===== config.mk =====
export PLATFORM = asap7
export DESIGN_NAME = load_store_unit
export DESIGN_NICKNAME = d
export VERILOG_FILES = /design/src/rtl/load_store_unit.sv
export SDC_FILE = /design/constraint.sdc
export NUM_CORES = 1
export LEC_CHECK = 0
export BUFFER_PORTS_ARGS = -buffer_cell BUFx2_ASAP7_75t_R
export CORE_MARGIN = 1.2
export CORE_UTILIZATION = 55
export CORNER = TC
export DETAILED_ROUTE_END_ITERATION = 10
export PLACE_DENSITY = 0.82
export SLEW_MARGIN = 20
export SYNTH_ARGS = -nofsm -noshare
export SYNTH_HDL_FRONTEND = slang
export SYNTH_SLANG_ARGS = --single-unit
export TNS_END_PERCENT = 20

===== constraint.sdc =====
# times in ps, capacitances in fF
create_clock -name clock -period 360 [get_ports clock]
set_input_delay 18 -clock clock [delete_from_list [all_inputs] [get_ports clock]]
set_output_delay 18 -clock clock [all_outputs]
set_load 10 [all_outputs]

===== src/rtl/load_store_unit.sv =====
// Memory-access stage engine: issues one RAM access per load/store and formats
// the returned word (big-endian, byte offset 0 is bits 31:24) for the pipeline.
module load_store_unit #(
    parameter int TIMEOUT_CYCLES = 16
) (
    input  logic        clock,
    input  logic        reset,
    input  logic        req_valid,
    input  logic [3:0]  req_op,
    input  logic [31:0] req_address,
    input  logic [31:0] req_store_data,
    input  logic [31:0] req_rt_value,
    output logic        stall,
    output logic        result_valid,
    output logic [31:0] result,
    output logic        address_error,
    output logic        bus_error,
    output logic        ram_request,
    output logic        ram_write,
    output logic [31:0] ram_address,
    output logic [3:0]  ram_select,
    output logic [31:0] ram_write_data,
    input  logic        ram_ready,
    input  logic [31:0] ram_read_data
);

    localparam logic [1:0] IDLE   = 2'd0;
    localparam logic [1:0] ACCESS = 2'd1;
    localparam logic [1:0] DONE   = 2'd2;

    localparam logic [3:0] OP_LB  = 4'h0;
    localparam logic [3:0] OP_LBU = 4'h1;
    localparam logic [3:0] OP_LH  = 4'h2;
    localparam logic [3:0] OP_LHU = 4'h3;
    localparam logic [3:0] OP_LW  = 4'h4;
    localparam logic [3:0] OP_LWL = 4'h5;
    localparam logic [3:0] OP_LWR = 4'h6;
    localparam logic [3:0] OP_SB  = 4'h8;
    localparam logic [3:0] OP_SH  = 4'h9;
    localparam logic [3:0] OP_SW  = 4'hA;

    localparam int CW = $clog2(TIMEOUT_CYCLES + 1);
    localparam logic [CW-1:0] LAST_COUNT = CW'(TIMEOUT_CYCLES - 1);

    logic [1:0]    state;
    logic [3:0]    op_q;
    logic [1:0]    off_q;
    logic [31:0]   rt_q;
    logic [CW-1:0] count;

    logic          legal;
    logic          aligned;
    logic          start;
    logic [3:0]    sel_d;
    logic [31:0]   wdata_d;
    logic [7:0]    byte_v;
    logic [15:0]   half_v;
    logic [31:0]   lwl_mask;
    logic [31:0]   lwr_mask;
    logic [31:0]   load_data;

    // NOTE: every signal gets a default before the case so no latch is inferred.
    always_comb begin
        legal   = 1'b1;
        aligned = 1'b1;
        case (req_op)
            OP_LB, OP_LBU, OP_LWL, OP_LWR, OP_SB: aligned = 1'b1;
            OP_LH, OP_LHU, OP_SH:                 aligned = ~req_address[0];
            OP_LW, OP_SW:                         aligned = (req_address[1:0] == 2'b00);
            default:                              legal   = 1'b0;
        endcase
    end

    assign start = (state == IDLE) && req_valid && legal;
    // Gated by reset so the pipeline is released the moment reset asserts.
    assign stall = reset && (start || (state == ACCESS));

    always_comb begin
        sel_d   = 4'b1111;
        wdata_d = req_store_data;
        case (req_op)
            OP_SB: begin
                sel_d   = 4'b1000 >> req_address[1:0];
                wdata_d = {4{req_store_data[7:0]}};
            end
            OP_SH: begin
                sel_d   = req_address[1] ? 4'b0011 : 4'b1100;
                wdata_d = {2{req_store_data[15:0]}};
            end
            default: ;
        endcase
    end

    // Load formatting works on the captured offset and the word returned this cycle.
    always_comb begin
        case (off_q)
            2'd0:    byte_v = ram_read_data[31:24];
            2'd1:    byte_v = ram_read_data[23:16];
            2'd2:    byte_v = ram_read_data[15:8];
            default: byte_v = ram_read_data[7:0];
        endcase
        half_v = off_q[1] ? ram_read_data[15:0] : ram_read_data[31:16];
        case (off_q)
            2'd0:    begin lwl_mask = 32'h0000_0000; lwr_mask = 32'h0000_00FF; end
            2'd1:    begin lwl_mask = 32'h0000_00FF; lwr_mask = 32'h0000_FFFF; end
            2'd2:    begin lwl_mask = 32'h0000_FFFF; lwr_mask = 32'h00FF_FFFF; end
            default: begin lwl_mask = 32'h00FF_FFFF; lwr_mask = 32'hFFFF_FFFF; end
        endcase
        case (op_q)
            OP_LB:   load_data = {{24{byte_v[7]}}, byte_v};
            OP_LBU:  load_data = {24'h0, byte_v};
            OP_LH:   load_data = {{16{half_v[15]}}, half_v};
            OP_LHU:  load_data = {16'h0, half_v};
            OP_LW:   load_data = ram_read_data;
            OP_LWL:  load_data = (ram_read_data << {off_q, 3'b000}) | (rt_q & lwl_mask);
            OP_LWR:  load_data = (ram_read_data >> {~off_q, 3'b000}) | (rt_q & ~lwr_mask);
            default: load_data = 32'h0;
        endcase
    end

    // NOTE: sequential state uses non-blocking assignments only.
    always_ff @(posedge clock or negedge reset) begin
        if (!reset) begin
            state          <= IDLE;
            op_q           <= 4'h0;
            off_q          <= 2'b00;
            rt_q           <= 32'h0;
            count          <= '0;
            result_valid   <= 1'b0;
            result         <= 32'h0;
            address_error  <= 1'b0;
            bus_error      <= 1'b0;
            ram_request    <= 1'b0;
            ram_write      <= 1'b0;
            ram_address    <= 32'h0;
            ram_select     <= 4'h0;
            ram_write_data <= 32'h0;
        end else begin
            result_valid  <= 1'b0;
            address_error <= 1'b0;
            bus_error     <= 1'b0;
            case (state)
                IDLE: begin
                    if (start && aligned) begin
                        op_q           <= req_op;
                        off_q          <= req_address[1:0];
                        rt_q           <= req_rt_value;
                        count          <= '0;
                        ram_request    <= 1'b1;
                        ram_write      <= req_op[3];
                        ram_address    <= {req_address[31:2], 2'b00};
                        ram_select     <= sel_d;
                        ram_write_data <= wdata_d;
                        state          <= ACCESS;
                    end else if (start) begin
                        address_error <= 1'b1;
                        state         <= DONE;
                    end
                end
                ACCESS: begin
                    if (ram_ready) begin
                        result       <= load_data;
                        result_valid <= 1'b1;
                        ram_request  <= 1'b0;
                        ram_write    <= 1'b0;
                        state        <= DONE;
                    end else if (count == LAST_COUNT) begin
                        bus_error   <= 1'b1;
                        ram_request <= 1'b0;
                        ram_write   <= 1'b0;
                        state       <= DONE;
                    end else begin
                        count <= count + 1'b1;
                    end
                end
                DONE:    state <= IDLE;
                default: state <= IDLE;
            endcase
        end
    end

endmodule


===== asap7_excerpts/config.mk =====
# Excerpt of asap7/config.mk
# The design's config.mk overrides what is set with ?=.
export DONT_USE_CELLS          = *x1p*_ASAP7* *xp*_ASAP7*
export DONT_USE_CELLS          += SDF* ICG*
export MIN_ROUTING_LAYER       ?= M2
export MIN_CLK_ROUTING_LAYER   ?= M4
export MAX_ROUTING_LAYER       ?= M7

===== asap7_excerpts/tech.lef =====
# Excerpt of asap7/lef/asap7_tech_1x_201209.lef
LAYER M2
  TYPE ROUTING ;
  DIRECTION HORIZONTAL ;
  WIDTH 0.018 ;
  PITCH 0.045 0.036 ;
END M2
LAYER M3
  TYPE ROUTING ;
  DIRECTION VERTICAL ;
  PITCH 0.036 ;
  WIDTH 0.018 ;
END M3
LAYER M4
  TYPE ROUTING ;
  DIRECTION HORIZONTAL ;
  PITCH 0.048 ;
  WIDTH 0.024 ;
END M4
LAYER M5
  TYPE ROUTING ;
  DIRECTION VERTICAL ;
  PITCH 0.048 ;
  WIDTH 0.024 ;
END M5
LAYER M6
  TYPE ROUTING ;
  DIRECTION HORIZONTAL ;
  PITCH 0.064 ;
  WIDTH 0.032 ;
END M6
LAYER M7
  TYPE ROUTING ;
  DIRECTION VERTICAL ;
  PITCH 0.064 ;
  WIDTH 0.032 ;
  TYPE ROUTING ;
  DIRECTION VERTICAL ;
END M7
# Excerpt of asap7/lef/asap7sc7p5t_28_R_1x_220121a.lef
SITE asap7sc7p5t
  CLASS CORE ;
  SIZE 0.054 BY 0.270 ;
END asap7sc7p5t

===== asap7_excerpts/setRC.tcl =====
# Excerpt of asap7/setRC.tcl
# Resistance in kohm and capacitance in fF, per um of wire. Final timing uses extracted values instead.
set_layer_rc -layer M2 -resistance 4.62311E-02 -capacitance 1.84542E-01
set_layer_rc -layer M3 -resistance 3.63251E-02 -capacitance 1.53955E-01
set_layer_rc -layer M4 -resistance 2.03083E-02 -capacitance 1.89434E-01
set_layer_rc -layer M5 -resistance 1.93005E-02 -capacitance 1.71593E-01
set_layer_rc -layer M6 -resistance 1.18619E-02 -capacitance 1.76146E-01
set_layer_rc -layer M7 -resistance 1.25311E-02 -capacitance 1.47030E-01
set_wire_rc -signal -resistance 3.23151E-02 -capacitance 1.73323E-01
set_wire_rc -clock -resistance 5.13971E-02 -capacitance 1.44549E-01

===== asap7_excerpts/cells.lib =====
/* An excerpt, not the whole library; the values are those that the flow read. It holds, for a
   selection of cell families, the type with the most instances after synthesis (run 1). Some cells
   of the worst setup path after synthesis (run 1) are included. Some of that path's arcs have their
   delay table, with only the index points near the path's slews and loads. Where several tables fit
   an arc's edges, the slowest sets its delay; tables that set no delay on this path are left out.
   Units and nominal conditions, the same in each file, are given once. Other cells, attributes and
   tables are omitted. */
/* asap7/lib/NLDM/asap7sc7p5t_AO_RVT_TT_nldm_211120.lib.gz */
library (asap7sc7p5t_AO_RVT_TT_nldm_211120) {
  delay_model : table_lookup;
  capacitive_load_unit (1,ff);
  leakage_power_unit : "1pW";
  time_unit : "1ps";
  voltage_unit : "1V";
  input_threshold_pct_fall : 50;
  input_threshold_pct_rise : 50;
  nom_temperature : 25;
  nom_voltage : 0.7;
  output_threshold_pct_fall : 50;
  output_threshold_pct_rise : 50;
  slew_lower_threshold_pct_fall : 10;
  slew_lower_threshold_pct_rise : 10;
  slew_upper_threshold_pct_fall : 90;
  slew_upper_threshold_pct_rise : 90;
  operating_conditions (PVT_0P7V_25C) {
    process : 1;
    temperature : 25;
    voltage : 0.7;
  }
  lu_table_template (delay_template_7x7_x1) {
    variable_1 : input_net_transition;
    variable_2 : total_output_net_capacitance;
  }
  cell (AO21x1_ASAP7_75t_R) {
    area : 0.08748;
    leakage_power () {
      value : 121.333;
    }
    pin (Y) {
      direction : output;
      function : "(A1 * A2) + (B)";
    }
    pin (A1) {
      direction : input;
      capacitance : 0.556025;
    }
    pin (A2) {
      direction : input;
      capacitance : 0.57002;
    }
    pin (B) {
      direction : input;
      capacitance : 0.570737;
    }
  }
  cell (AOI22x1_ASAP7_75t_R) {
    area : 0.1458;
    pin (Y) {
      direction : output;
      function : "(!A1 * !B1) + (!A1 * !B2) + (!A2 * !B1) + (!A2 * !B2)";
      timing () {
        related_pin : "B2";
        timing_sense : negative_unate;
        timing_type : combinational;
        when : "(!A1 * A2 * B1)";
        cell_rise (delay_template_7x7_x1) {
          index_1 ("10, 20");
          index_2 ("0.72, 1.44");
          values ( \
            "13.3971, 16.3207", \
            "15.877, 18.8783" \
          );
        }
      }
    }
    pin (A1) {
      direction : input;
      capacitance : 1.07125;
    }
    pin (A2) {
      direction : input;
      capacitance : 1.20547;
    }
    pin (B1) {
      direction : input;
      capacitance : 0.977455;
    }
    pin (B2) {
      direction : input;
      capacitance : 1.12135;
    }
  }
}
/* asap7/lib/NLDM/asap7sc7p5t_INVBUF_RVT_TT_nldm_220122.lib.gz */
library (asap7sc7p5t_INVBUF_RVT_TT_nldm_211120) {
  lu_table_template (delay_template_7x7_x1) {
    variable_1 : input_net_transition;
    variable_2 : total_output_net_capacitance;
  }
  cell (BUFx2_ASAP7_75t_R) {
    area : 0.0729;
    pin (Y) {
      direction : output;
      function : "A";
      timing () {
        related_pin : "A";
        timing_sense : positive_unate;
        timing_type : combinational;
        cell_fall (delay_template_7x7_x1) {
          index_1 ("10, 20");
          index_2 ("2.88, 5.76");
          values ( \
            "23.2247, 28.4881", \
            "26.8191, 32.0155" \
          );
        }
      }
    }
    pin (A) {
      direction : input;
      capacitance : 0.534279;
    }
  }
  cell (INVx1_ASAP7_75t_R) {
    area : 0.04374;
    leakage_power () {
      value : 51.1588;
    }
    pin (Y) {
      direction : output;
      function : "!A";
    }
    pin (A) {
      direction : input;
      capacitance : 0.619928;
    }
  }
}
/* asap7/lib/NLDM/asap7sc7p5t_OA_RVT_TT_nldm_211120.lib.gz */
library (asap7sc7p5t_OA_RVT_TT_nldm_211120) {
  lu_table_template (delay_template_7x7_x1) {
    variable_1 : input_net_transition;
    variable_2 : total_output_net_capacitance;
  }
  cell (OA211x2_ASAP7_75t_R) {
    area : 0.11664;
    pin (Y) {
      direction : output;
      function : "(A1 * B * C) + (A2 * B * C)";
      timing () {
        related_pin : "B";
        timing_sense : positive_unate;
        timing_type : combinational;
        when : "(A1 * A2 * C)";
        cell_fall (delay_template_7x7_x1) {
          index_1 ("5, 10, 20");
          index_2 ("1.44, 2.88");
          values ( \
            "35.09, 39.0991", \
            "36.8354, 40.8781", \
            "40.1358, 44.159" \
          );
        }
      }
    }
    pin (A1) {
      direction : input;
      capacitance : 0.488092;
    }
    pin (A2) {
      direction : input;
      capacitance : 0.516908;
    }
    pin (B) {
      direction : input;
      capacitance : 0.393812;
    }
    pin (C) {
      direction : input;
      capacitance : 0.404454;
    }
  }
}
/* asap7/lib/NLDM/asap7sc7p5t_SEQ_RVT_TT_nldm_220123.lib */
library (asap7sc7p5t_SEQ_RVT_TT_nldm_220123) {
  lu_table_template (delay_template_7x7) {
    variable_1 : input_net_transition;
    variable_2 : total_output_net_capacitance;
  }
  cell (DFFASRHQNx1_ASAP7_75t_R) {
    area : 0.37908;
    leakage_power () {
      value : 288.555;
    }
    pin (QN) {
      direction : output;
      function : "IQN";
      timing () {
        related_pin : "CLK";
        timing_sense : non_unate;
        timing_type : rising_edge;
        cell_fall (delay_template_7x7) {
          index_1 ("5, 10, 20");
          index_2 ("2.88, 5.76, 11.52");
          values ( \
            "67.2161, 80.6453, 102.26", \
            "68.9454, 82.3745, 103.994", \
            "72.3062, 85.7377, 107.359" \
          );
        }
      }
    }
    pin (CLK) {
      direction : input;
      capacitance : 0.462899;
    }
    pin (D) {
      direction : input;
      capacitance : 0.561679;
    }
    pin (RESETN) {
      direction : input;
      capacitance : 0.73979;
    }
    pin (SETN) {
      direction : input;
      capacitance : 1.07945;
    }
    ff (IQN,IQNN) {
      clear : "!SETN";
      clocked_on : "CLK";
      next_state : "!D";
      preset : "!RESETN";
    }
  }
}
/* asap7/lib/NLDM/asap7sc7p5t_SIMPLE_RVT_TT_nldm_211120.lib.gz */
library (asap7sc7p5t_SIMPLE_RVT_TT_nldm_211120) {
  lu_table_template (delay_template_7x7_x1) {
    variable_1 : input_net_transition;
    variable_2 : total_output_net_capacitance;
  }
  cell (AND3x1_ASAP7_75t_R) {
    area : 0.08748;
    leakage_power () {
      value : 100.76;
    }
    pin (Y) {
      direction : output;
      function : "(A * B * C)";
    }
    pin (A) {
      direction : input;
      capacitance : 0.589755;
    }
    pin (B) {
      direction : input;
      capacitance : 0.553015;
    }
    pin (C) {
      direction : input;
      capacitance : 0.55229;
    }
  }
  cell (OR3x1_ASAP7_75t_R) {
    area : 0.08748;
    pin (Y) {
      direction : output;
      function : "(A) + (B) + (C)";
      timing () {
        related_pin : "C";
        timing_sense : positive_unate;
        timing_type : combinational;
        cell_fall (delay_template_7x7_x1) {
          index_1 ("5, 10, 20");
          index_2 ("0.72, 1.44, 2.88");
          values ( \
            "27.9606, 31.5357, 37.4773", \
            "29.074, 32.6708, 38.621", \
            "31.1625, 34.7543, 40.6799" \
          );
        }
      }
    }
    pin (A) {
      direction : input;
      capacitance : 0.591509;
    }
    pin (B) {
      direction : input;
      capacitance : 0.553062;
    }
    pin (C) {
      direction : input;
      capacitance : 0.553348;
    }
  }
}

# Word level (Yosys, flattened, before mapping)
# Index checks and enable logic that the tools add are counted.
# classes
addsub,1
n_mul,0
div,0
order_cmp,0
n_eq_ne,24
shifts,3
n_mux,33
bitwise_logic,7
reduce_logical,19
# ops
op,count
32-bit one-hot mux with 7 select lines,1
32-bit one-hot mux with 3 select lines,1
24-bit one-hot mux with 3 select lines,1
32-bit AND,2
32-bit OR,2
32-bit one-hot mux with 2 select lines,1
32-bit inverter,1
32-bit by 5-bit << shifter with 32-bit output,1
32-bit by 5-bit >> shifter with 32-bit output,1
"4-bit by 3-bit == test with 1-bit output, second input constant",6
8-bit one-hot mux with 3 select lines,1
"4-bit by 2-bit == test with 1-bit output, second input constant",4
16-bit two-way mux,1
5-bit two-way mux,3
1-bit two-way mux,13
"4-bit == test, second input constant",3
5-bit one-hot mux with 2 select lines,1
10-bit OR reduction,1
"4-bit by 1-bit == test with 1-bit output, second input constant",2
4-bit zero test,2
2-bit two-way mux,4
4-bit one-hot mux with 2 select lines,1
2-bit zero test,3
"3-bit by 2-bit inequality test with 1-bit output, second input constant",2
other kinds (20),29
# word_totals
reg_bits,148
latchBits,0
ramBits,0
romBits,0
inputBits,136
out_inout_bits,106
word_cells,101
mem_count,0

# Depth between registers and ports, before layout
# Gate-level depths: netlist (run 1).
# depth
word_depth,7
depth_mapped,9
ltp_nobuf,7

# Least setup slack after synthesis (run 1)
# Ideal clock, no wire load.
# synth_timing
path_type,register to register
startpoint,register off_q[0]
endpoint,register result[20]
setup_ps,27.7
arrival_ps,273.6
t_required_ps,332.3
setup_slack_ps,58.6
stages_incl_launch_ff,8
path_buffers,3
period_less_slack_ps,301.4
cell_sequence,DFFASRHQNx1 > BUFx3 > BUFx3 > BUFx2 > OA211x2 > OR3x1 > OA211x2 > AOI22x1
# synth_between
elab_chain_cells,6
elab_cells_between_ends,15
cone_classes,2 x eq/ne; 2 x shift; 4 x mux; 6 x bitwise; 1 x reduce/logical
# synth_rtl
element,line_no,source
"start, declared",47,logic [1:0] off_q;
"start signal, assigned",146,off_q <= req_address[1:0];
"2-bit == test, or another cell as far along","96, 103",
32-bit one-hot mux with 3 select lines,103,case (off_q)
32-bit inverter,116,"OP_LWR: load_data = (ram_read_data >> {~off_q, 3'b000}) | (rt_q & ~lwr_mask);"
32-bit AND,116,
32-bit OR,116,
32-bit one-hot mux with 7 select lines (*),109,case (op_q)
"end signal, assigned",162,result <= load_data;
"end, declared",15,"output logic [31:0] result,"
# Every way passes the cells marked *; elsewhere a longest branch is shown, timed or not.
# A chain may end at the register's enable or synchronous reset.

# Final worst setup path (run 1)
# layout_timing
startpoint,register off_q[0]
endpoint,register result[4]
# layout_between
elab_chain_cells,5
elab_cells_between_ends,12
cone_classes,2 x eq/ne; 2 x shift; 3 x mux; 4 x bitwise; 1 x reduce/logical
# layout_rtl
element,line_no
"parallel branches: the longest is 4 deep, another holds 32-bit by 5-bit >> shifter with 32-bit output",n/a
32-bit one-hot mux with 7 select lines (*),109
# Mark *: on every way between the ends.

# Cells and area after synthesis (run 1), for the excerpt's cell types
# synth_cell_usage
cell,count,total_area_um2
INVx1,183,8.004
DFFASRHQNx1,148,56.104
AO21x1,147,12.860
AND3x1,89,7.786
BUFx2,62,4.520
OA211x2,58,6.765
AOI22x1,29,4.228
OR3x1,22,1.925
types not in the excerpt (29),280,29.029
total,1018,131.220

# Worst setup path after synthesis (run 1), arc by arc
# Ideal clock, no wire load.
# synth_path_start
path_type,register to register
launch_clk_at_ps,0.0
# synth_arcs
cell,pins,edges,input_transition_ps,load_fF,cell_delay_ps
DFFASRHQNx1,CLK->QN,rise->fall,0.0,3.51,68.4
BUFx3,A->Y,fall->fall,42.2,6.67,36.0
BUFx3,A->Y,fall->fall,20.3,5.66,27.9
BUFx2,A->Y,fall->fall,17.4,5.28,30.2
OA211x2,A1->Y,fall->fall,22.2,0.55,33.4
OR3x1,C->Y,fall->fall,12.5,0.39,27.9
OA211x2,B->Y,fall->fall,9.9,1.12,35.9
AOI22x1,B2->Y,fall->rise,14.5,0.56,13.9
# synth_capture
arrival_ps,273.6
t_required_ps,332.3
setup_slack_ps,58.6

==> results.py, run 1 <==
metrics = {
    "status": {
        "outcome": "finished, final reports clean",
    },
    "worst_setup_path": {
        "cp.required_ps": 427,
        "path_class": "flop to flop",
        "cp-start-kind": "flop",
        "worstSetupEndpointType": "flop",
        "crit_fanout": 10,
        "cp.arrival_ps": 408,
    },
    "cts": {
        "cts_resized": 0,
        "cts_buffers": 17,
        "clock-root-buffer": "BUFx4",
        "cts_max_level": 4,
        "clk_pin_slew_worst_paths_ps": 19,
        "ctsHoldBuffers": 299,
        "clk_latency_ps": 87,
        "clock_sinks": 148,
        "clockBufferDepth": 2,
        "postCtsSetupRepairBufs": 0,
        "cts_tree": "done",
    },
    "timing": {
        "max-slew-margin-rel_pct": 51.33,
        "min_period_ps": 341.2,
        "skew_ps": 6.742,
        "whs_ps": 0.7628,
        "hold_viol_final": 0,
        "post-route-period-util_pct": 94.78,
        "setup_viol": 0,
        "slew_viol_final": 0,
        "worstMarginPinSlew_ps": 155.7,
        "rsz0062_at_grt": "no",
        "fmax_ghz": 2.931,
        "tns_ps": 0,
    },
    "logic_synthesis": {
        "synth_top_area_share_pct": 42.76,
        "synth.most_common_cell": "INVx1",
        "yosysWarnings": 1,
        "synth-seq-cells": 148,
        "synth_top_area_cell": "DFFASRHQNx1",
        "synthCells": 1018,
        "synth_compound_area_share_pct": 29.34,
        "ys.flop_type": "DFFASRHQNx1",
        "yosysUniqueCellTypes": 37,
        "seq_area_frac_synth_pct": 42.76,
        "synthSimpleGateAreaFrac_pct": 16.77,
        "synth_area_sq_um": 131.2,
        "netlist_top_cells_count": "INVx1, DFFASRHQNx1, AO21x1",
        "synth_xor_area_share_pct": 0,
        "synth_comb_area_leader": "compound AO/OA/AOI/OAI gates",
        "synthAdderAreaFrac_pct": 0.1000,
        "synthArstFlopShare_pct": 100.0,
        "syn-mean-instance-area_sq_um": 0.1289,
        "yosys-top-cells-area": "DFFASRHQNx1, AO21x1, INVx1",
    },
    "route": {
        "ant_nets": 0,
        "drt_iter0_drc": 320,
        "first_pass_iters": 4,
        "vias_per_cell": 7.005,
        "wire_per_inst_um": 2.128,
        "m3_length_mm": 2.016,
        "routedLengthm2_mm": 1.125,
        "wl_mm": 3.883,
        "drc": 0,
        "vias": 12784,
        "wl_m4_um": 542,
    },
    "global_routing": {
        "gr-usage-all-layers_pct": 14.13,
        "overflow": 0,
        "grt_max_degree": 106,
        "grt_pass1_wl_mm": 5.894,
        "grt_pass1_vias": 11716,
    },
    "finish": {
        "area_growth_pct": 41.18,
        "n_antenna_cell": 0,
        "nNetsFinal": 1836,
        "layout-drive-gt1-share_pct": 47.58,
    },
    "pwr": {
        "powerDensity_nw_per_um2": 18900,
        "p_leak_nw": 138.6,
        "ir_drop_mv": 7.526,
    },
    "placed_design": {
        "hpwlAfterDp_mm": 2.478,
        "place.gp.congestion": 0.5957,
        "port_buffers": 239,
    },
    "floorplanning": {
        "ios": 242,
        "num_rows": 56,
        "dieArea_sq_um": 318.5,
        "initial_core_util_pct": 56.39,
        "die_h_um": 17.85,
        "design.core.area_sq_um": 232.7,
        "die_x_um": 17.85,
    },
    "worst_hold_path": {
        "hold_path.class": "input port to flop",
    },
    "flow_run": {
        "maxCapViolCount": 0,
    },
}
path summary, 6_finish.rpt:
kind	startpoint	cells after the start	end	slack (ps)
max	off_q[0]	8	result[4]	19
min	req_op[3]	4	address_error	0.8
max reg2reg	off_q[0]	8	result[4]	19
min reg2reg	result[29]	1	result[29]	57
max in group asynchronous	reset	5	ram_write_data[13]	285
min in group asynchronous	reset	5	ram_address[9]	15
power breakdown:
| group | internal (mW) | switching [mW] | leakage (nW) |
|---|---|---|---|
| combinational | 0.770 | 1.30 | 105 |
| sequential | 0.807 | 0.155 | 25.7 |
| clock | 0.233 | 0.234 | 7.46 |
layout make-up:
class | count | area, sq um
clock buffer | 18 | 3.572
clock inverter | 14 | 2.420
fill | 1093 | 47.44
inverter | 184 | 8.063
multi-input combinational | 603 | 60.64
sequential | 148 | 56.10
tap | 112 | 3.266
tie | 150 | 6.561
timing repair buffer | 596 | 44.63
worst max-delay path, stage by stage (launching register included):
cell and delay, ps:
DFFASRHQNx1 101, BUFx3 37, AO21x1 19, AND4x1 30, AO21x1 47, AOI22x1 25
BUFx2 27, AOI22x1 14, BUFx2 22
flip-flops by register name, summed over array words and instances (netlist names):
name and flops:
rt_q 32, result_valid 1, ram_write 1, ram_select 4, bus_error 1, ram_address 30, address_error 1, ram_request 1
result 32, ram_write_data 32, off_q 2, state 2, count 5, op_q 4
stage by stage:
| stage | worst slack [ps] | util [%] | instance area (sq um) | power [mW] | cells |
|---|---|---|---|---|---|
| 6_report | 18.79 | 79.61 | 185.3 | 3.501 | 1825 |
| 5_1_grt | 11.50 | 79.61 | 185.3 | 3.592 | 1825 |
| 4_1_cts | 28.96 | 78.52 | 182.7 | 3.460 | 1790 |
| 3_5_place_dp | 37.03 | 66.57 | 154.9 | 2.898 | 1459 |
| 3_3_place_gp | 42.12 | 66.57 | 154.9 | 2.880 | 1459 |
| 2_1_floorplan | 58.64 | - | 137.7 | 2.552 | 1166 |
kinds of logic (layout without fill, tap and decap cells):
logic type               after synthesis  in the layout
adder cells (fa/ha/maj)                1              1
buffers and inverters                265            812
other                                  2            150
AND/OR/NAND/NOR                      249            249
flip-flops                           148            148
AO/OA/AOI/OAI                        353            353
metal layers:
metal  global-route usage, %  vias to the layer above  share of wire, %
M6                         0                        0                 0
M7                         0                        -                 0
M2                     29.71                     6715                29
M1                         -                     4661                 -
M3                     30.30                     1223                52
M4                     4.247                      185                14
M5                     4.785                        0               5.1
placed cells by master, fill, tap and decap left out, drive strengths merged, types with 10 or more instances in the layout:
| cell type | instances |
|---|---|
| OAI21 | 27 |
| OR2 | 18 |
| TIEHI | 148 |
| OR3 | 22 |
| OA211 | 58 |
| AND2 | 35 |
| NOR2 | 17 |
| OA22 | 10 |
| NAND2 | 58 |
| BUF | 614 |
| OA21 | 46 |
| AND3 | 90 |
| AOI22 | 29 |
| INV | 194 |
| AO21 | 147 |
| DFFASRHQN | 148 |
No activity file was read; power rests on OpenSTA's default activity.
==> run 2, diff against run 1 <==
--- a/config.mk
+++ b/config.mk
@@ -7,10 +7,10 @@
 export LEC_CHECK = 0
 export BUFFER_PORTS_ARGS = -buffer_cell BUFx2_ASAP7_75t_R
 export CORE_MARGIN = 1.2
-export CORE_UTILIZATION = 55
+export CORE_UTILIZATION = 42
 export CORNER = TC
 export DETAILED_ROUTE_END_ITERATION = 10
-export PLACE_DENSITY = 0.82
+export PLACE_DENSITY = 0.66
 export SLEW_MARGIN = 20
 export SYNTH_ARGS = -nofsm -noshare
 export SYNTH_HDL_FRONTEND = slang
==> run 2 against run 1 <==
The run now ends with negative setup slack unresolved. Via count down 3.4%. First-iteration DRC count up 13%. Utilization shrank 19 points. Wire length fell by 1.7%. Critical endpoint is now result[21]. Highest routed layer unchanged. Sequential share of layout area fell by 0.074 points.
==> results.py, run 2 (synthesis results as in run 1) <==
metrics = {
    "worst_setup_path": {
        "worstSetupEndpointType": "flop",
        "crit_buf_inv": 2,
        "cp-start-kind": "flop",
        "r2r_setup_slack_ps": -9,
        "timing.rr.start": "off_q[0]",
        "startpoint": "off_q[0]",
        "path_cells": "BUFx6f -> INVx1 -> OA211x2 -> OR3x1 -> OA211x2 -> AOI22x1",
        "crit_family": "buffers and inverters",
        "path_class": "flop to flop",
        "crit-reg2reg-capture": "result[21]",
        "cp.depth": 6,
        "crit_fanout": 77,
        "crit_top_cell": "OA211x2",
        "cp.required_ps": 422,
        "rr_worst_depth": 6,
        "cp_slowest_stage_delay_ps": 82,
        "cpMaxStageDelayCell": "INVx1",
        "cp.arrival_ps": 431,
        "cp-endpoint": "result[21]",
    },
    "global_routing": {
        "gr-usage-all-layers_pct": 11.22,
        "grt_pass1_wl_mm": 5.860,
        "grt_pass1_vias": 11510,
        "grt_max_degree": 106,
        "overflow": 0,
    },
    "route": {
        "routedLengthm2_mm": 1.324,
        "drt_iter0_drc": 360,
        "vias_per_cell": 6.713,
        "ant_nets": 0,
        "drc": 0,
        "first_pass_iters": 4,
        "wl_m4_um": 423,
        "m3_length_mm": 1.897,
        "wire_per_inst_um": 2.075,
        "vias": 12345,
        "wl_mm": 3.816,
    },
    "timing": {
        "fmax_ghz": 2.710,
        "max-slew-margin-rel_pct": 47.09,
        "skew_ps": 6.199,
        "slew_viol_final": 0,
        "finalWorstSetupSlack_ps": -8.986,
        "min_period_ps": 369.0,
        "hold_viol_final": 0,
        "post-route-period-util_pct": 102.5,
        "worstMarginPinSlew_ps": 169.3,
        "setup_viol": 3,
        "whs_ps": 2.767,
        "rsz0062_at_grt": "no",
    },
    "floorplanning": {
        "die_x_um": 20.08,
        "ios": 242,
        "design.core.area_sq_um": 304.2,
        "die_h_um": 20.08,
        "dieArea_sq_um": 403.0,
        "initial_core_util_pct": 43.14,
        "num_rows": 64,
    },
    "cts": {
        "clock-root-buffer": "BUFx4",
        "cts_buffers": 17,
        "postCtsSetupRepairBufs": 0,
        "clockBufferDepth": 2,
        "clk_latency_ps": 86,
        "clock_sinks": 148,
        "cts_tree": "done",
        "cts_max_level": 4,
        "clk_pin_slew_worst_paths_ps": 16,
    },
    "finish": {
        "area_growth_pct": 41.52,
        "n_antenna_cell": 0,
        "nNetsFinal": 1835,
        "fin_area_sq_um": 185.7,
        "instances_no_fill": 1839,
        "ff_latch_area_sq_um": 56.10,
        "layout-drive-gt1-share_pct": 47.52,
        "layout_common_cells": "BUFx2, INVx1, DFFASRHQNx1, TIEHIx1, AO21x1",
        "reg_top3": "ram_write_data x32, result x32, rt_q x32",
        "final_common_cell": "BUFx2",
        "fillers": 1773,
        "multiInputGateArea_sq_um": 60.64,
    },
    "status": {
        "violations": "negative setup slack",
        "outcome": "complete, but fails checks",
    },
    "worst_hold_path": {
        "hold_depth": 5,
        "hold_path.class": "input port to flop",
    },
    "flow_run": {
        "maxCapViolCount": 0,
    },
    "placed_design": {
        "place.gp.congestion": 0.5660,
        "port_buffers": 239,
        "hpwlAfterDp_mm": 2.552,
        "dp_cells": 1470,
        "placed_area_sq_um": 154.8,
    },
    "pwr": {
        "p_leak_nw": 138.0,
        "powerDensity_nw_per_um2": 18660,
        "ir_drop_mv": 5.182,
    },
}
## run 2: cell types whose count changed in the layout (fill, tap and decap cells not counted), sizes merged
cell	delta
BUF	-2
CKINVDC	+2
INV	-2
## run 2: area by class of cell
type	count	share of cell area, %
clock buffers	17	1.814
clock inverters	14	1.547
inverters	184	4.342
multi-input cells	603	32.65
flip-flops and latches	148	30.21
well taps	128	2.010
tie cells	150	3.533
repair buffers	595	23.89
## run 2: routing by layer
layer	vias to the layer above	track usage (%)	share of wire, %
M7	-	0	0
M6	0	0	0
M5	0	3.413	4.5
M4	151	3.690	11
M3	942	23.09	50
M2	6594	24.54	35
M1	4658	-	-
## run 2: how the worst min path moves through the flow
stage,startpoint,endpoint
finish,req_rt_value[7],rt_q[7]
global route,req_store_data[1],ram_write_data[1]
CTS,ram_read_data[9],result[9]
detailed placement,reset,result[28]
global placement,reset,rt_q[29]
floorplan,reset,address_error
## run 2: through the flow
stage	utilization (%)	TNS [ps]	power [mW]	setup slack [ps]
after CTS	60.19	0	3.450	23.42
after global placement	50.90	0	2.877	24.11
after detailed placement	50.90	0	2.887	23.16
final	61.05	-12.38	3.465	-8.986
after floorplan	-	0	2.552	58.64
after global routing	61.05	0	3.569	10.85
## run 2: worst min-delay path, delay by kind of cell
| family | cells | cell delay [ps] |
|---|---|---|
| AOI/OAI and AO/OA | 1 | 19 |
| buffers and inverters | 3 | 49 |
| and+or+nand+nor | 1 | 14 |
## run 2: repair_timing
item | in CTS | in global routing
hold buffers | 302 | 36
gates resized for setup | 0 | 0
endpoints found under the hold margin | 169 | 37
## run 2: power breakdown
part / switching, mW / internal [mW] / total, mW
registers: 0.144 / 0.807 / 0.951
logic: 1.29 / 0.765 / 2.05
clock network: 0.237 / 0.223 / 0.460
total: 1.67 / 1.79 / 3.47
==> run 3, diff against run 2 <==
--- a/config.mk
+++ b/config.mk
@@ -11,6 +11,7 @@
 export CORNER = TC
 export DETAILED_ROUTE_END_ITERATION = 10
 export PLACE_DENSITY = 0.66
+export SKIP_CTS_REPAIR_TIMING = 1
 export SLEW_MARGIN = 20
 export SYNTH_ARGS = -nofsm -noshare
 export SYNTH_HDL_FRONTEND = slang
==> run 3 against run 2 <==
The flow finishes with violations (negative hold slack, negative setup slack). Critical path depth is the same. Non-clock buffer count fell by 36. Final cell count is 2.0% lower. Critical path type unchanged. Largest power group unchanged. Highest routed layer unchanged.
==> results.py, run 3 (synthesis results as in run 1) <==
metrics = {
    "status": {
        "outcome": "complete, but fails checks",
        "violations": "negative hold slack, negative setup slack",
    },
    "worst_setup_path": {
        "path_cells": "BUFx6f -> INVx1 -> OA211x2 -> OR3x1 -> OA211x2 -> AOI22x1",
        "crit_buf_inv": 2,
        "worstSetupEndpointType": "flop",
        "cpMaxStageDelayCell": "INVx1",
        "cp-start-kind": "flop",
        "cp.required_ps": 423,
        "cp_slowest_stage_delay_ps": 84,
        "timing.rr.start": "off_q[0]",
        "rr_worst_depth": 6,
        "crit-reg2reg-capture": "result[21]",
        "cp.arrival_ps": 439,
        "path_class": "flop to flop",
        "crit_fanout": 77,
        "crit_top_cell": "OA211x2",
        "r2r_setup_slack_ps": -16,
        "crit_family": "buffers and inverters",
    },
    "finish": {
        "nNetsFinal": 1799,
        "n_antenna_cell": 0,
        "final_common_cell": "BUFx2",
        "fin_area_sq_um": 183.1,
        "area_growth_pct": 39.52,
        "fillers": 1818,
        "layout_common_cells": "BUFx2, INVx1, DFFASRHQNx1, TIEHIx1, AO21x1",
        "reg_top3": "ram_write_data x32, result x32, rt_q x32",
        "layout-drive-gt1-share_pct": 46.39,
    },
    "timing": {
        "whs_ps": -17.28,
        "finalWorstSetupSlack_ps": -15.87,
        "max-slew-margin-rel_pct": 47.07,
        "tns_ps": -64.56,
        "skew_ps": 5.709,
        "worstMarginPinSlew_ps": 169.4,
        "hold_viol_final": 33,
        "fmax_ghz": 2.661,
        "min_period_ps": 375.9,
        "rsz0062_at_grt": "no",
        "post-route-period-util_pct": 104.4,
        "slew_viol_final": 0,
        "setup_viol": 9,
    },
    "placed_design": {
        "dp_slack_ps": 23.16,
        "placed_area_sq_um": 154.8,
        "port_buffers": 239,
        "place.gp.congestion": 0.5660,
        "hpwlAfterDp_mm": 2.552,
    },
    "flow_run": {
        "maxCapViolCount": 0,
    },
    "worst_hold_path": {
        "hold_path_end": "result[2]",
        "hold_path.class": "input port to flop",
        "min-delay-start": "ram_read_data[2]",
        "hold_depth": 3,
    },
    "floorplanning": {
        "design.core.area_sq_um": 304.2,
        "die_x_um": 20.08,
        "ios": 242,
        "num_rows": 64,
        "initial_core_util_pct": 43.14,
        "die_h_um": 20.08,
        "dieArea_sq_um": 403.0,
    },
    "global_routing": {
        "grt_pass1_vias": 9937,
        "grt_max_degree": 106,
        "gr-usage-all-layers_pct": 10.33,
        "grt_pass1_wl_mm": 5.332,
        "overflow": 0,
    },
    "cts": {
        "cts_max_level": 4,
        "clockBufferDepth": 2,
        "clock-root-buffer": "BUFx4",
        "clk_latency_ps": 85,
        "cts_buffers": 17,
        "clock_sinks": 148,
        "clk_pin_slew_worst_paths_ps": 17,
        "cts_tree": "done",
    },
    "route": {
        "m3_length_mm": 1.850,
        "wl_m4_um": 423,
        "vias": 12142,
        "routedLengthm2_mm": 1.328,
        "wire_per_inst_um": 2.098,
        "wl_mm": 3.783,
        "first_pass_iters": 4,
        "drt_iter0_drc": 402,
        "vias_per_cell": 6.734,
        "ant_nets": 0,
        "drc": 0,
    },
    "pwr": {
        "seq_power_share_pct": 27.5,
        "finalPower_mw": 3.456,
        "p_leak_nw": 135.6,
        "intPower_mw": 1.789,
        "pwr-share-clk_pct": 13.3,
        "p_sw_share_pct": 48.24,
        "powerDensity_nw_per_um2": 18880,
        "switching_power_mw": 1.667,
        "comb_power_share_pct": 59.2,
        "ir_drop_mv": 5.230,
    },
}
## run 3: changes by cell type in the layout (fill, tap and decap cells not counted), sizes merged
cell  delta
BUF     -36
## run 3: routing by layer
metal / global-route usage [%] / part of all wire [%]
M2: 23.15 / 35
M3: 19.68 / 49
M4: 3.920 / 11
M5: 4.060 / 4.8
M6: 0 / 0
M7: 0 / 0
## run 3: power groups by stage
| stage | sequential (mW) | clock, mW | combinational (mW) |
|---|---|---|---|
| final | 0.951 | 0.460 | 2.05 |
| after global routing | 0.965 | 0.478 | 2.12 |
| after CTS | 0.951 | 0.462 | 1.93 |
| after detailed placement | 0.963 | 0 | 1.92 |
| after global placement | 0.960 | 0 | 1.92 |
| after floorplan | 0.925 | 0 | 1.63 |
## run 3: worst max-delay path by stage
stage,slack (ps),cells past startpoint,endpoint,startpoint
after floorplan,59,7,result[20],off_q[0]
after global placement,24,6,result[21],off_q[0]
after detailed placement,23,6,result[21],off_q[0]
after CTS,23,6,result[21],off_q[0]
after global routing,12,6,result[21],off_q[0]
final,-16,6,result[21],off_q[0]
## run 3: final cells by class
cell class | count | area (sq um) | share of cell area [%]
multi-input combinational | 603 | 60.64 | 33.12
sequential | 148 | 56.10 | 30.64
timing repair buffer | 559 | 41.74 | 22.80
inverter | 184 | 8.063 | 4.404
tie | 150 | 6.561 | 3.584
tap | 128 | 3.732 | 2.039
clock buffer | 17 | 3.368 | 1.840
clock inverter | 14 | 2.872 | 1.569
## run 3: through the flow
| stage | hold slack (ps) | utilization (%) | cells |
|---|---|---|---|
| floorplan | -3.163 | - | 1166 |
| detailed placement | 32.37 | 50.90 | 1470 |
| CTS | -62.38 | 52.95 | 1501 |
| global route | -20.96 | 60.19 | 1803 |
| global placement | 32.47 | 50.90 | 1470 |
| finish | -17.28 | 60.19 | 1803 |
## run 3: tightest hold or removal path: cells and delay by family
kind                   cells  cell delay [ps]
AOI/OAI and AO/OA          2               44
buffers and inverters      1               18
